`config.mk`:
```
export PLATFORM = ihp-sg13g2
export DESIGN_NAME = ippcsge_pcstx_oset
export DESIGN_NICKNAME = d
export VERILOG_FILES = /design/src/rtl/ippcsge_pcstx_oset.sv
export SDC_FILE = /design/constraint.sdc
export NUM_CORES = 1
export LEC_CHECK = 0
export ABC_AREA = 1
export BUFFER_PORTS_ARGS = -buffer_cell sg13g2_buf_2
export CAP_MARGIN = 20
export CELL_PAD_IN_SITES_DETAIL_PLACEMENT = 1
export CELL_PAD_IN_SITES_GLOBAL_PLACEMENT = 2
export CORE_MARGIN = 30
export CORE_UTILIZATION = 39
export CTS_CLUSTER_DIAMETER = 120
export DETAILED_ROUTE_END_ITERATION = 12
export PLACE_DENSITY_LB_ADDON = 0.1
export SYNTH_ARGS = -nofsm -noshare
export SYNTH_HDL_FRONTEND = slang
export SYNTH_SLANG_ARGS = --single-unit
export TNS_END_PERCENT = 30
```
`constraint.sdc`:
```
create_clock -name txclk -period 1.65 [get_ports txclk]
set_clock_uncertainty 0.05 [all_clocks]
set_input_delay 0.2475 -clock txclk [delete_from_list [all_inputs] [get_ports txclk]]
set_output_delay 0.2475 -clock txclk [all_outputs]
set_load 0.02 [all_outputs]
```
`src/rtl/ippcsge_pcstx_oset.sv`:
```
// 1000BASE-X PCS transmit ordered-set generator: GMII + autoneg xmit/config in, 9-bit {k,octet}
// code-groups out, with K28.5 always kept on an even slot.
module ippcsge_pcstx_oset #(
   parameter bit EXT_EN = 1'b1
) (
   input  logic        txclk,
   input  logic        rst_,
   input  logic [7:0]  txdi,
   input  logic        txen,
   input  logic        txer,
   input  logic [1:0]  xmit,
   input  logic [15:0] tx_cfdata,
   input  logic        rdisp,
   output logic [8:0]  txdo,
   output logic        tx_even,
   output logic        transmitting,
   output logic        tx_sop,
   output logic        tx_eop
);

   localparam logic [8:0] CodeK285 = 9'h1BC;
   localparam logic [8:0] CodeS    = 9'h1FB;
   localparam logic [8:0] CodeT    = 9'h1FD;
   localparam logic [8:0] CodeR    = 9'h1F7;
   localparam logic [8:0] CodeV    = 9'h1FE;
   localparam logic [8:0] CodeI1   = 9'h0C5;
   localparam logic [8:0] CodeI2   = 9'h050;
   localparam logic [8:0] CodeC1   = 9'h0B5;
   localparam logic [8:0] CodeC2   = 9'h042;

   typedef enum logic [3:0] {
      StIdleK, StIdleD, StCfgK, StCfgD, StCfgLo, StCfgHi,
      StSop, StPkt, StEopT, StExtR, StEpdR, StEpdR2
   } state_e;

   state_e      state_q, state_d;
   logic [7:0]  txdi_q;
   logic        txen_q, txer_q;
   logic [15:0] cfg_q, cfg_d;
   logic        cfg_c2_q, cfg_c2_d;
   logic [8:0]  txdo_q, code_d;
   logic        tx_even_q, transmitting_q, tx_sop_q, tx_eop_q;
   logic        tr_d, sop_d, eop_d;
   logic        xmit_data, xmit_cfg, slot_even;

   assign xmit_data = (xmit == 2'd2);
   assign xmit_cfg  = (xmit == 2'd1);
   // Parity of the slot currently being computed (registered on the next edge).
   assign slot_even = ~tx_even_q;

   // Frame boundaries look ahead at raw txen so /S/ and /T/ line up with the delayed octets.
   always_comb begin
      state_d  = state_q;
      code_d   = CodeK285;
      tr_d     = 1'b0;
      sop_d    = 1'b0;
      eop_d    = 1'b0;
      cfg_d    = cfg_q;
      cfg_c2_d = cfg_c2_q;
      unique case (state_q)
         StIdleK: begin
            cfg_c2_d = 1'b0;
            state_d  = StIdleD;
         end
         StIdleD: begin
            code_d   = rdisp ? CodeI1 : CodeI2;
            cfg_c2_d = 1'b0;
            if (xmit_data && (txen || txen_q)) state_d = StSop;
            else if (xmit_cfg)                 state_d = StCfgK;
            else                               state_d = StIdleK;
         end
         StCfgK: begin
            cfg_d   = tx_cfdata;
            state_d = StCfgD;
         end
         StCfgD: begin
            code_d  = cfg_c2_q ? CodeC2 : CodeC1;
            state_d = StCfgLo;
         end
         StCfgLo: begin
            code_d  = {1'b0, cfg_q[7:0]};
            state_d = StCfgHi;
         end
         StCfgHi: begin
            code_d   = {1'b0, cfg_q[15:8]};
            cfg_c2_d = ~cfg_c2_q;
            state_d  = xmit_cfg ? StCfgK : StIdleK;
         end
         StSop, StPkt: begin
            if (!xmit_data) begin
               code_d  = CodeV;
               state_d = StEpdR;
            end else begin
               if (state_q == StSop) begin
                  code_d = CodeS;
                  sop_d  = 1'b1;
               end else begin
                  code_d = txer_q ? CodeV : {1'b0, txdi_q};
               end
               tr_d    = 1'b1;
               state_d = txen ? StPkt : StEopT;
            end
         end
         StEopT: begin
            code_d  = CodeT;
            tr_d    = 1'b1;
            eop_d   = 1'b1;
            state_d = (EXT_EN && txer && !txen) ? StExtR : StEpdR;
         end
         StExtR: begin
            code_d  = CodeR;
            state_d = (txer && !txen) ? StExtR : StEpdR;
         end
         StEpdR: begin
            code_d   = CodeR;
            cfg_c2_d = 1'b0;
            if (slot_even)     state_d = StEpdR2;
            else if (xmit_cfg) state_d = StCfgK;
            else               state_d = StIdleK;
         end
         StEpdR2: begin
            code_d   = CodeR;
            cfg_c2_d = 1'b0;
            state_d  = xmit_cfg ? StCfgK : StIdleK;
         end
         default: state_d = StIdleK;
      endcase
   end

   always_ff @(posedge txclk or negedge rst_) begin
      if (!rst_) begin
         state_q        <= StIdleK;
         txdi_q         <= 8'h00;
         txen_q         <= 1'b0;
         txer_q         <= 1'b0;
         cfg_q          <= 16'h0000;
         cfg_c2_q       <= 1'b0;
         txdo_q         <= 9'h000;
         tx_even_q      <= 1'b0;
         transmitting_q <= 1'b0;
         tx_sop_q       <= 1'b0;
         tx_eop_q       <= 1'b0;
      end else begin
         state_q        <= state_d;
         txdi_q         <= txdi;
         txen_q         <= txen;
         txer_q         <= txer;
         cfg_q          <= cfg_d;
         cfg_c2_q       <= cfg_c2_d;
         txdo_q         <= code_d;
         tx_even_q      <= ~tx_even_q;
         transmitting_q <= tr_d;
         tx_sop_q       <= sop_d;
         tx_eop_q       <= eop_d;
      end
   end

   assign txdo         = txdo_q;
   assign tx_even      = tx_even_q;
   assign transmitting = transmitting_q;
   assign tx_sop       = tx_sop_q;
   assign tx_eop       = tx_eop_q;

endmodule
```
==> out/summary.log, run 1 <==
[worst_setup_path] worst path cell trace nor2_1 > inv_1 > nor2_2 > buf_1 > mux2_1
[grt] initial antenna violation count 0
[worst_setup_path] depth of the worst register-to-register path 5
[clocking] post-CTS repair timing setup buffer count 0
[sta] max-fanout violation count 0
[floorplanning] floorplan die area 24400 sq um
[clocking] post-CTS sizing 0
[logic_synthesis] mean post-synth cell area 17.7 sq um
[drt] Metal4 wire length 141 um
[floorplanning] Tapcells 0
[drt] Metal3 layer wire length in the routed design 3370 um
[clocking] clk slew on worst S/H paths 0.05 ns
[grt] total overflow reported by the global router 0
[drt] DRC viols 0
[pwr] pwr/cell area 807 nW/um^2
[drt] Pre-antenna DRT Iters 4
[cells_and_area] number of antenna cells inserted 0
[pwr] Lkg Pwr 295 nW
[pwr] post-route total power 3.39 mW
[worst_setup_path] Worst EP required 1.72 ns
[pwr] clock network fraction of design power 0.130
[worst_hold_path] class of the tightest hold or removal check input port to flop
[worst_setup_path] worst-path fanout max 7
[clocking] TritonCTS clock tree built
[worst_setup_path] Slowest-stage cell, CP sg13g2_dfrbpq_1
[cells_and_area] final net count 302
[sta] Finish-stage setup viols 0
[pwr] Pint 2.54 mW
[logic_synthesis] Syn Nets 235
[worst_hold_path] worst hold path cell count 1
[drt] wl on Metal2 3890 um
[place] estimated wirelength of the detail-placed design 6000 um
[pwr] register share of total power 0.607
[floorplanning] initial core utilization 0.400
[drt] vias per inst 5.48
[sta] Hold WS 0.0501 ns
[run] number of max-cap violations 0
[worst_setup_path] element type at the critical path start flop
[logic_synthesis] number of storage elements in the synthesis netlist 44
[logic_synthesis] sequential share of the synthesized area 0.597
[clocking] Hold Buf Count CTS 0
[pwr] power dissipated by switching net loads 852 uW
[grt] maximum number of pins on one net before global-route repair 9
[sta] Total Neg Setup Slack 0 ns
[clocking] cts bufs inserted 9
[run_status] status finished clean
[clocking] clock network latency to the later pin of the worst-skew pair 0.23 ns
[clocking] buffer cell driving the clock tree root sg13g2_buf_4
[logic_synthesis] most frequent cells after synthesis 44 x sg13g2_dfrbpq_1, 33 x sg13g2_nand2_1, 25 x sg13g2_nor2_1
[worst_setup_path] end of the worst register-to-register path cfg_q[3]
[floorplanning] chip height 156 um
[logic_synthesis] number of instances in the synthesized netlist 204
[logic_synthesis] number of warnings issued by yosys 1
[pwr] fraction of power spent switching nets 0.251
[floorplanning] x dimension of the die 156 um
[place] Port Buf Inserts 43
[pwr] Max VDD drop 6250 uV
[logic_synthesis] dominant synthesized flop cell sg13g2_dfrbpq_1
[sta] RSZ-0062 raised after global routing false
[cells_and_area] Final Util 0.466
[sta] period utilisation layout 0.769
[logic_synthesis] most frequent cell after synthesis sg13g2_dfrbpq_1
[logic_synthesis] summed instance area of the synthesized netlist 3610 sq um
[clocking] CTS HTree Levels 3
[place] Routability Congestion 0.495
[drt] via count 1496
[sta] headroom to the max-slew limit 0.905
[drt] Total Routed Length 7400 um
[sta] final max-slew violation count 0
[worst_setup_path] CP Capture Type flop
[drt] Detailed Route Iter0 Violations 63
[pwr] combinational power share 0.263
[worst_setup_path] path type of the worst setup path flop to flop
[worst_setup_path] r2r startpoint state_q[2]
[cells_and_area] layout-stage area growth over the synthesis result 16.4%
[logic_synthesis] area fraction of the dominant cell type after synthesis 0.597
[clocking] number of buffers on the longest clock path 2
[worst_setup_path] CP Data Arrival Time 1.34 ns
[worst_setup_path] Worst R2R Setup Slack 0.38 ns
[drt] number of antenna-violating nets in the routed design 0
[worst_setup_path] Critical Path Max Stage Delay 0.24 ns
[worst_hold_path] beginning of the worst hold path txdi[2]
[floorplanning] Core Rows 25
[cells_and_area] proportion of layout cells with a drive suffix above 1 0.234
[grt] via count of the first global-routing pass 1737
[worst_hold_path] endpoint of the worst hold path txdi_q[2]
[cells_and_area] fill cell total of the finished layout 644
[sta] Hold Violations, Final 0
[sta] slew at the pin with the worst max-slew slack 0.239 ns
[logic_synthesis] post-synth top area cell sg13g2_dfrbpq_1
[sta] top achievable clock speed 788 MHz
[logic_synthesis] most area-consuming cells after synthesis sg13g2_dfrbpq_1 60%, sg13g2_nand2_1 6.6%, sg13g2_mux2_1 5.5%
[sta] time the final worst path needs with I/O delays and setup 1.27 ns
[logic_synthesis] number of distinct standard cells referenced by the synthesized netlist 24
[floorplanning] boundary pin count 44
[grt] total routing usage reported by global routing 0.0435
[drt] post-DR wirelength/cell 27.1 um
[grt] first-pass GRT wire length 11300 um
[floorplanning] area of the core 9030 sq um
[clocking] clk sink count 44
==> stage by stage <==
| stage | cells | instance area [sq um] | setup slack [ns] |
|---|---|---|---|
| 6_report | 273 | 4200 | 0.381 |
| 5_1_grt | 273 | 4200 | 0.282 |
| 4_1_cts | 273 | 4200 | 0.353 |
| 3_5_place_dp | 260 | 4050 | 0.371 |
| 3_3_place_gp | 260 | 4050 | 0.370 |
| 2_1_floorplan | 204 | 3610 | 0.714 |
==> layout by cell type, fill, tap and decap left out <==
| cell type | Yosys | final |
|---|---|---|
| sg13g2_buf_2 | 1 | 45 |
| sg13g2_dfrbpq_1 | 44 | 44 |
| sg13g2_nand2_1 | 33 | 33 |
| sg13g2_inv_1 | 21 | 25 |
| sg13g2_nor2_1 | 25 | 25 |
| sg13g2_nand3_1 | 17 | 17 |
| sg13g2_buf_1 | 0 | 14 |
| sg13g2_o21ai_1 | 13 | 13 |
| sg13g2_mux2_1 | 11 | 11 |
| sg13g2_nor2b_1 | 10 | 10 |
| sg13g2_buf_4 | 1 | 9 |
| sg13g2_a21oi_1 | 7 | 7 |
| sg13g2_nand2_2 | 3 | 3 |
| sg13g2_nand2b_1 | 3 | 3 |
| sg13g2_nor2_2 | 2 | 2 |
| sg13g2_nor3_1 | 2 | 2 |
| sg13g2_a22oi_1 | 2 | 2 |
| sg13g2_a21o_1 | 2 | 2 |
| sg13g2_inv_8 | 1 | 1 |
| sg13g2_nor3_2 | 1 | 1 |
| sg13g2_inv_4 | 1 | 1 |
| sg13g2_inv_2 | 1 | 1 |
| sg13g2_nor2b_2 | 1 | 1 |
| sg13g2_nand4_1 | 1 | 1 |
==> final cells by class <==
| class | instances | area [sq um] | area share |
|---|---|---|---|
| timing repair buffer | 59 | 510 | 0.121 |
| sequential | 44 | 2160 | 0.513 |
| multi-input combinational | 133 | 1230 | 0.294 |
| inverter | 24 | 151 | 0.0358 |
| clock buffer | 9 | 131 | 0.0311 |
| clock inverter | 4 | 21.8 | 0.00518 |
==> kinds of logic after synthesis <==
| family | synth area share |
|---|---|
| AOI/OAI and AO/OA | 0.0633 |
| muxes | 0.0553 |
| buffers and inverters | 0.0608 |
| DFF | 0.597 |
| and+or+nand+nor | 0.223 |
==> worst max-delay path by stage <==
stage / start / endpoint / slack [ns]
2_1_floorplan: state_q[0] / cfg_q[15] / 0.71
3_3_place_gp: state_q[0] / cfg_q[11] / 0.37
3_5_place_dp: state_q[2] / cfg_q[5] / 0.37
4_1_cts: state_q[2] / cfg_q[5] / 0.35
5_1_grt: state_q[2] / cfg_q[13] / 0.28
6_report: state_q[2] / cfg_q[3] / 0.38
==> state kept, by name, indices dropped and copies added (netlist names) <==
name          flops
cfg_q            16
tx_even           1
txdi_q            8
tx_sop            1
txdo              9
transmitting      1
state_q           4
txer_q            1
tx_eop            1
txen_q            1
cfg_c2_q          1
==> routing by layer <==
layer   share of wire  track usage
Metal4          0.019     0.000187
Metal3           0.45       0.0720
Metal5              0            0
Metal2           0.53        0.106
==> power by group through the flow <==
| stage | logic (mW) | clock network, mW | registers [mW] |
|---|---|---|---|
| 3_5_place_dp | 0.908 | 0 | 2.08 |
| 3_3_place_gp | 0.901 | 0 | 2.08 |
| 2_1_floorplan | 0.578 | 0 | 2.10 |
| 6_report | 0.890 | 0.441 | 2.06 |
| 5_1_grt | 0.996 | 0.495 | 2.09 |
| 4_1_cts | 0.912 | 0.455 | 2.07 |
==> worst max-delay path, delay by kind of cell, from the launching register on <==
| family | cells | cell delay (ns) |
|---|---|---|
| flops | 1 | 0.24 |
| simple gates | 2 | 0.33 |
| mux | 1 | 0.20 |
| buf+inv | 2 | 0.33 |
(Power assumes the default switching activity.)
==> run 2: changes to the inputs <==
- ABC_AREA: 1 -> 0
- CORE_UTILIZATION: 39 -> 37
- clock period: 1.65 -> 1.2 ns (I/O delays scaled with it)
==> run 2 against run 1 <==
Clock-buffer cell count unchanged. Combinational power increased by 81%. Highest routed layer unchanged. Cell count decreased by 2.6%. Register-to-register slack got worse by 0.29 ns. First-iteration DRC count increased by 32%. Area after synthesis decreased by 1.0%. Critical path depth unchanged. Largest power group unchanged. Sequential share of layout area decreased by 2.4 points. Global-route usage increased by 0.30 points.
==> out/summary.log, run 2 <==
[sta] final max-slew violation count 0 [unchanged]
[drt] number of antenna-violating nets in the routed design 0 [unchanged]
[clocking] clk slew on worst S/H paths 0.05 ns [about the same]
[sta] Total Neg Setup Slack 0 ns [unchanged]
[sta] Finish-stage setup viols 0 [unchanged]
[pwr] Lkg Pwr 306 nW [+3.6%]
[sta] time the final worst path needs with I/O delays and setup 1.11 ns [-0.155 ns]
[drt] DRC viols 0 [unchanged]
[logic_synthesis] most frequent cell after synthesis sg13g2_dfrbpq_1
[drt] vias per inst 5.94 [+8.4%]
[floorplanning] floorplan die area 25000 sq um [+2.7%]
[cells_and_area] register with the highest flop count cfg_q
[logic_synthesis] summed instance area of the synthesized netlist 3570 sq um [-1.0%]
[cells_and_area] number of antenna cells inserted 0 [unchanged]
[floorplanning] Tapcells 0 [unchanged]
[floorplanning] chip height 158 um [+1.3%]
[floorplanning] x dimension of the die 158 um [+1.3%]
[worst_hold_path] beginning of the worst hold path tx_cfdata[9]
[clocking] number of buffers on the longest clock path 2 [unchanged]
[worst_setup_path] beginning of the critical path state_q[3]
[logic_synthesis] most area-consuming cells after synthesis sg13g2_dfrbpq_1 60%, sg13g2_mux2_1 9.1%, sg13g2_nand2_1 3.5%
[logic_synthesis] Syn Nets 209 [-11%]
[sta] max-fanout violation count 0 [unchanged]
[drt] Metal4 wire length 129 um [-8.5%]
[floorplanning] initial core utilization 0.386 [-0.0137]
[run_status] status finished clean
[clocking] cts bufs inserted 9 [unchanged]
[sta] slew at the pin with the worst max-slew slack 0.251 ns [+0.0113 ns]
[worst_hold_path] class of the tightest hold or removal check input port to flop
[floorplanning] Core Rows 25 [unchanged]
[place] post-placement cell count 243 [-6.5%]
[cells_and_area] Final Util 0.477 [+0.0111]
[cells_and_area] number of flip-flops in the largest register 16 [unchanged]
[sta] Hold WS 0.0852 ns [+0.0351 ns]
[grt] total routing usage reported by global routing 0.0465 [+0.00298]
[clocking] clock network latency to the later pin of the worst-skew pair 0.24 ns [about the same]
[worst_setup_path] worst-path fanout max 8 [+1]
[drt] via count 1580 [+5.6%]
[logic_synthesis] post-synth top area cell sg13g2_dfrbpq_1
[pwr] Max VDD drop 7880 uV [+26%]
[run] number of max-cap violations 0 [unchanged]
[drt] uppermost layer routed Metal4
[sta] headroom to the max-slew limit 0.900 [-0.00450]
[sta] Hold Violations, Final 0 [unchanged]
[clocking] TritonCTS clock tree built
[grt] maximum number of pins on one net before global-route repair 9 [unchanged]
[clocking] CTS HTree Levels 3 [unchanged]
[floorplanning] boundary pin count 44 [unchanged]
[floorplanning] area of the core 9250 sq um [+2.5%]
[worst_setup_path] Worst EP required 1.25 ns [-0.47 ns]
[place] Port Buf Inserts 43 [unchanged]
[worst_setup_path] Worst R2R Setup Slack 0.09 ns [-0.29 ns]
[cells_and_area] layout-stage area growth over the synthesis result 23.5%
[sta] top achievable clock speed 898 MHz [+14%]
[logic_synthesis] number of storage elements in the synthesis netlist 44 [unchanged]
[worst_setup_path] path type of the worst setup path flop to flop
[sta] RSZ-0062 raised after global routing false
[logic_synthesis] number of distinct standard cells referenced by the synthesized netlist 26 [+8.3%]
[logic_synthesis] dominant synthesized flop cell sg13g2_dfrbpq_1
[drt] post-DR wirelength/cell 30.5 um [+13%]
[logic_synthesis] most frequent cells after synthesis 44 x sg13g2_dfrbpq_1, 18 x sg13g2_mux2_1, 17 x sg13g2_nand2_1
[sta] period utilisation layout 0.928 [+0.159]
[cells_and_area] highest-count cells in the layout ignoring fill and taps 46 x sg13g2_buf_2, 44 x sg13g2_dfrbpq_1, 23 x sg13g2_buf_1, 18 x sg13g2_mux2_1, 16 x sg13g2_nand2_1
[clocking] buffer cell driving the clock tree root sg13g2_buf_4
[cells_and_area] commonest non-fill, non-tap cell in the layout sg13g2_buf_2
[grt] total overflow reported by the global router 0 [unchanged]
[logic_synthesis] area fraction of the dominant cell type after synthesis 0.603 [+0.00609]
[place] estimated wirelength of the detail-placed design 6530 um [+8.8%]
[worst_setup_path] CP Data Arrival Time 1.16 ns [-0.18 ns]
[logic_synthesis] sequential share of the synthesized area 0.603 [+0.00609]
[cells_and_area] Multi-input gate area 1250 sq um [+1.5%]
[drt] Pre-antenna DRT Iters 4 [unchanged]
[cells_and_area] Seq. cell area 2160 sq um [unchanged]
[place] Routability Congestion 0.493 [-0.40%]
[logic_synthesis] number of warnings issued by yosys 1 [unchanged]
[grt] first-pass GRT wire length 12200 um [+7.6%]
[drt] wl on Metal2 4390 um [+13%]
[logic_synthesis] mean post-synth cell area 20.1 sq um [+13%]
[pwr] pwr/cell area 1160 nW/um^2 [+44%]
[grt] initial antenna violation count 0 [unchanged]
[grt] via count of the first global-routing pass 1727 [-0.58%]
[clocking] clk sink count 44 [unchanged]
[logic_synthesis] number of instances in the synthesized netlist 178 [-13%]
[drt] Total Routed Length 8120 um [+9.8%]
[cells_and_area] proportion of layout cells with a drive suffix above 1 0.241 [+0.00617]
[worst_setup_path] r2r startpoint state_q[3]
[worst_setup_path] CP Capture Type flop
[worst_setup_path] element type at the critical path start flop
[cells_and_area] fill cell total of the finished layout 625 [-3.0%]
[drt] Detailed Route Iter0 Violations 83 [+32%]
[drt] Metal3 layer wire length in the routed design 3600 um [+7.1%]
[cells_and_area] final net count 295 [-2.3%]
[cells_and_area] number of cells in the finished layout apart from fillers 266 [-2.6%]
[run 2: worst paths after layout]
check	to	cells after the start
worst min register to register	tx_even	1
min in group asynchronous	txdi_q[4]	1
max in group asynchronous	txdi_q[3]	3
worst max register to register	txdo[7]	5
worst min-delay path	cfg_q[9]	2
worst max-delay path	txdo[7]	5
[run 2: final cells by class]
class | instances | share of cell area
flip-flops and latches | 44 | 0.489
clock inverters | 4 | 0.00494
repair buffers | 82 | 0.181
multi-input cells | 118 | 0.284
clock buffers | 9 | 0.0296
inverters | 9 | 0.0115
[run 2: cell families after synthesis]
family,synth area share
AOI/OAI and AO/OA,0.104
buffers and inverters,0.0483
and+or+nand+nor,0.153
muxes,0.0914
DFF,0.603
[run 2: power by group]
group	total (mW)	switching, mW	internal, mW
Clock	0.623	0.337	0.286
Combinational	1.61	0.835	0.773
Sequential	2.89	0.204	2.68
Total	5.12	1.38	3.74
[run 2: metrics by stage]
stage | area (sq um) | power, mW | setup WS (ns)
final | 4410 | 5.12 | 0.0864
after CTS | 4390 | 5.17 | 0.0430
after detailed placement | 4090 | 4.52 | 0.0708
after global routing | 4410 | 5.40 | 0.0132
after global placement | 4090 | 4.47 | 0.0954
after floorplan | 3570 | 3.96 | 0.225
[run 2: repair_timing]
item                       CTS  global route
hold endpoints to repair     9             1
hold buffers                 9             1
setup buffers                0             0
gates resized for setup      0             3
setup endpoints to repair    0             5
[run 2: per-layer routing]
| layer | track usage | vias to the layer above |
|---|---|---|
| Metal5 | 0 | - |
| Metal2 | 0.118 | 733 |
| Metal4 | 0 | 0 |
| Metal1 | - | 835 |
| Metal3 | 0.0731 | 12 |
[run 2: critical path, stage by stage, from the launching register on]
cell             delay (ns)
sg13g2_dfrbpq_1        0.29
sg13g2_buf_1           0.19
sg13g2_nor3_1          0.09
sg13g2_and2_1          0.11
sg13g2_a21oi_1         0.13
sg13g2_nand4_1         0.13
==> run 3: changes to the inputs <==
- CORE_ASPECT_RATIO: not set -> 0.8
==> run 3 against run 2 <==
Clock power decreased by 4.2%. Clock-buffer cell count unchanged. Largest cell class unchanged. Maximum frequency grew 2.0%.
==> out/summary.log, run 3 (synthesis gave the netlist of run 2 again) <==
[cells_and_area] layout-stage area growth over the synthesis result 22.6%
[worst_hold_path] worst hold path cell count 2 [unchanged]
[worst_setup_path] element type at the critical path start flop
[pwr] pwr/cell area 1140 nW/um^2 [-1.7%]
[sta] Total Neg Setup Slack 0 ns [unchanged]
[clocking] TritonCTS clock tree built
[drt] Detailed Route Iter0 Violations 71 [-14%]
[clocking] post-CTS sizing 0 [unchanged]
[worst_hold_path] class of the tightest hold or removal check input port to flop
[pwr] Max VDD drop 9390 uV [+19%]
[worst_setup_path] path type of the worst setup path flop to flop
[cells_and_area] commonest non-fill, non-tap cell in the layout sg13g2_buf_2
[floorplanning] chip height 148 um [-6.6%]
[worst_setup_path] Worst R2R Setup Slack 0.11 ns [+0.02 ns]
[worst_setup_path] worst-path fanout max 7 [-1]
[sta] Finish-stage setup viols 0 [unchanged]
[place] Cell Area, Placed 4060 sq um [-0.53%]
[worst_setup_path] Critical Path Max Stage Delay 0.24 ns [-0.05 ns]
[drt] number of antenna-violating nets in the routed design 0 [unchanged]
[worst_setup_path] Worst EP required 1.26 ns [about the same]
[grt] total overflow reported by the global router 0 [unchanged]
[floorplanning] x dimension of the die 170 um [+7.3%]
[drt] Pre-antenna DRT Iters 4 [unchanged]
[worst_setup_path] r2r startpoint state_q[2]
[cells_and_area] fill cell total of the finished layout 628 [+0.48%]
[pwr] Lkg Pwr 327 nW [+7.0%]
[place] Port Buf Inserts 43 [unchanged]
[run_status] status finished clean
[worst_setup_path] worst path cell trace buf_2 > nor3_1 > and2_1 > a21oi_1 > nand4_1
[grt] first-pass GRT wire length 11600 um [-4.8%]
[clocking] number of buffers on the longest clock path 2 [unchanged]
[run] number of max-cap violations 0 [unchanged]
[drt] via count 1500 [-5.1%]
[drt] Total Routed Length 7760 um [-4.5%]
[cells_and_area] final non-filler cell area 4380 sq um [-0.70%]
[place] Routability Congestion 0.496 [+0.57%]
[worst_hold_path] endpoint of the worst hold path cfg_q[4]
[sta] slew at the pin with the worst max-slew slack 0.245 ns [-0.00567 ns]
[floorplanning] boundary pin count 44 [unchanged]
[cells_and_area] number of antenna cells inserted 0 [unchanged]
[sta] Hold Violations, Final 0 [unchanged]
[place] estimated wirelength of the detail-placed design 6380 um [-2.2%]
[cells_and_area] register with the highest flop count cfg_q
[drt] Metal3 layer wire length in the routed design 3460 um [-3.9%]
[clocking] clock network latency to the later pin of the worst-skew pair 0.23 ns [about the same]
[cells_and_area] Multi-input gate area 1240 sq um [-0.58%]
[clocking] post-CTS repair timing setup buffer count 0 [unchanged]
[worst_hold_path] beginning of the worst hold path tx_cfdata[4]
[worst_setup_path] CP Data Arrival Time 1.16 ns [about the same]
[drt] vias per inst 5.64 [-5.1%]
[sta] top achievable clock speed 916 MHz [+2.0%]
[drt] post-DR wirelength/cell 29.2 um [-4.5%]
[clocking] clk slew on worst S/H paths 0.04 ns [about the same]
[clocking] clk sink count 44 [unchanged]
[cells_and_area] proportion of layout cells with a drive suffix above 1 0.237 [-0.00376]
[drt] wl on Metal2 4260 um [-2.9%]
[sta] final max-slew violation count 0 [unchanged]
[floorplanning] Core Rows 23 [-8.0%]
[drt] Metal4 wire length 35 um [-73%]
[floorplanning] area of the core 9510 sq um [+2.8%]
[clocking] cts bufs inserted 9 [unchanged]
[floorplanning] Tapcells 0 [unchanged]
[sta] max-fanout violation count 0 [unchanged]
[grt] initial antenna violation count 0 [unchanged]
[clocking] Hold Buf Count CTS 9 [unchanged]
[grt] total routing usage reported by global routing 0.0433 [-0.00317]
[drt] DRC viols 0 [unchanged]
[grt] maximum number of pins on one net before global-route repair 9 [unchanged]
[sta] headroom to the max-slew limit 0.902 [+0.00226]
[cells_and_area] final net count 295 [unchanged]
[floorplanning] initial core utilization 0.375 [-0.0106]
[cells_and_area] highest-count cells in the layout ignoring fill and taps 50 x sg13g2_buf_2, 44 x sg13g2_dfrbpq_1, 22 x sg13g2_buf_1, 18 x sg13g2_mux2_1, 17 x sg13g2_nand2_1
[worst_setup_path] end of the worst register-to-register path txdo[7]
[worst_setup_path] CP Capture Type flop
[grt] via count of the first global-routing pass 1706 [-1.2%]
[worst_setup_path] Slowest-stage cell, CP sg13g2_dfrbpq_1
[clocking] CTS HTree Levels 3 [unchanged]
[floorplanning] floorplan die area 25100 sq um [+0.30%]
[cells_and_area] number of flip-flops in the largest register 16 [unchanged]
[drt] uppermost layer routed Metal4
[sta] RSZ-0062 raised after global routing false
[sta] period utilisation layout 0.910 [-0.0183]
[sta] time the final worst path needs with I/O delays and setup 1.09 ns [-0.0220 ns]
[cells_and_area] Seq. cell area 2160 sq um [unchanged]
[worst_setup_path] depth of the worst register-to-register path 5 [unchanged]
[clocking] buffer cell driving the clock tree root sg13g2_buf_4
## run 3: cell types whose count changed in the layout (fill, tap and decap cells not counted)
cell / delta
sg13g2_nand2_2: -1
sg13g2_nor2b_2: -1
sg13g2_nor2b_1: +1
sg13g2_nand2_1: +1
sg13g2_buf_2: +4
sg13g2_buf_8: -1
sg13g2_buf_4: -2
sg13g2_buf_1: -1
## run 3: through the flow
step	total power, mW	worst slack [ns]	utilization	std cells	hold slack (ns)
6_report	5.00	0.108	0.460	266	0.0847
3_3_place_gp	4.42	0.0989	0.427	243	0.222
3_5_place_dp	4.45	0.112	0.427	243	0.222
4_1_cts	5.07	0.101	0.459	265	0.0107
5_1_grt	5.30	0.0283	0.460	266	0.0564
2_1_floorplan	3.96	0.225	-	178	0.162
## run 3: where the power goes
part / internal (mW) / switching (mW)
Clock: 0.285 / 0.312
Sequential: 2.69 / 0.203
Combinational: 0.727 / 0.782
## run 3: cell type report
cell class              instances  area share
clock inverters                 4     0.00497
clock buffers                   9      0.0298
inverters                       9      0.0116
multi-input cells             118       0.284
repair buffers                 82       0.177
flip-flops and latches         44       0.492
## run 3: worst max path at each step
stage | startpoint | to | slack [ns]
floorplan | state_q[1] | txdo[0] | 0.23
global placement | state_q[3] | state_q[1] | 0.1
detailed placement | state_q[1] | txdo[7] | 0.11
CTS | state_q[1] | txdo[7] | 0.10
global route | state_q[2] | txdo[0] | 0.03
finish | state_q[2] | txdo[7] | 0.11
## run 3: routing by layer
layer   vias to the layer above  global-route usage
Metal1                      836                   -
Metal2                      653               0.108
Metal4                        0                   0
Metal5                        -                   0
Metal3                       11              0.0693
## run 3: critical path: cells and delay by family (launching register included)
| kind | cells | cell delay, ns |
|---|---|---|
| and+or+nand+nor | 3 | 0.47 |
| DFF | 1 | 0.24 |
| buffers and inverters | 1 | 0.15 |
| AOI/OAI and AO/OA | 1 | 0.06 |
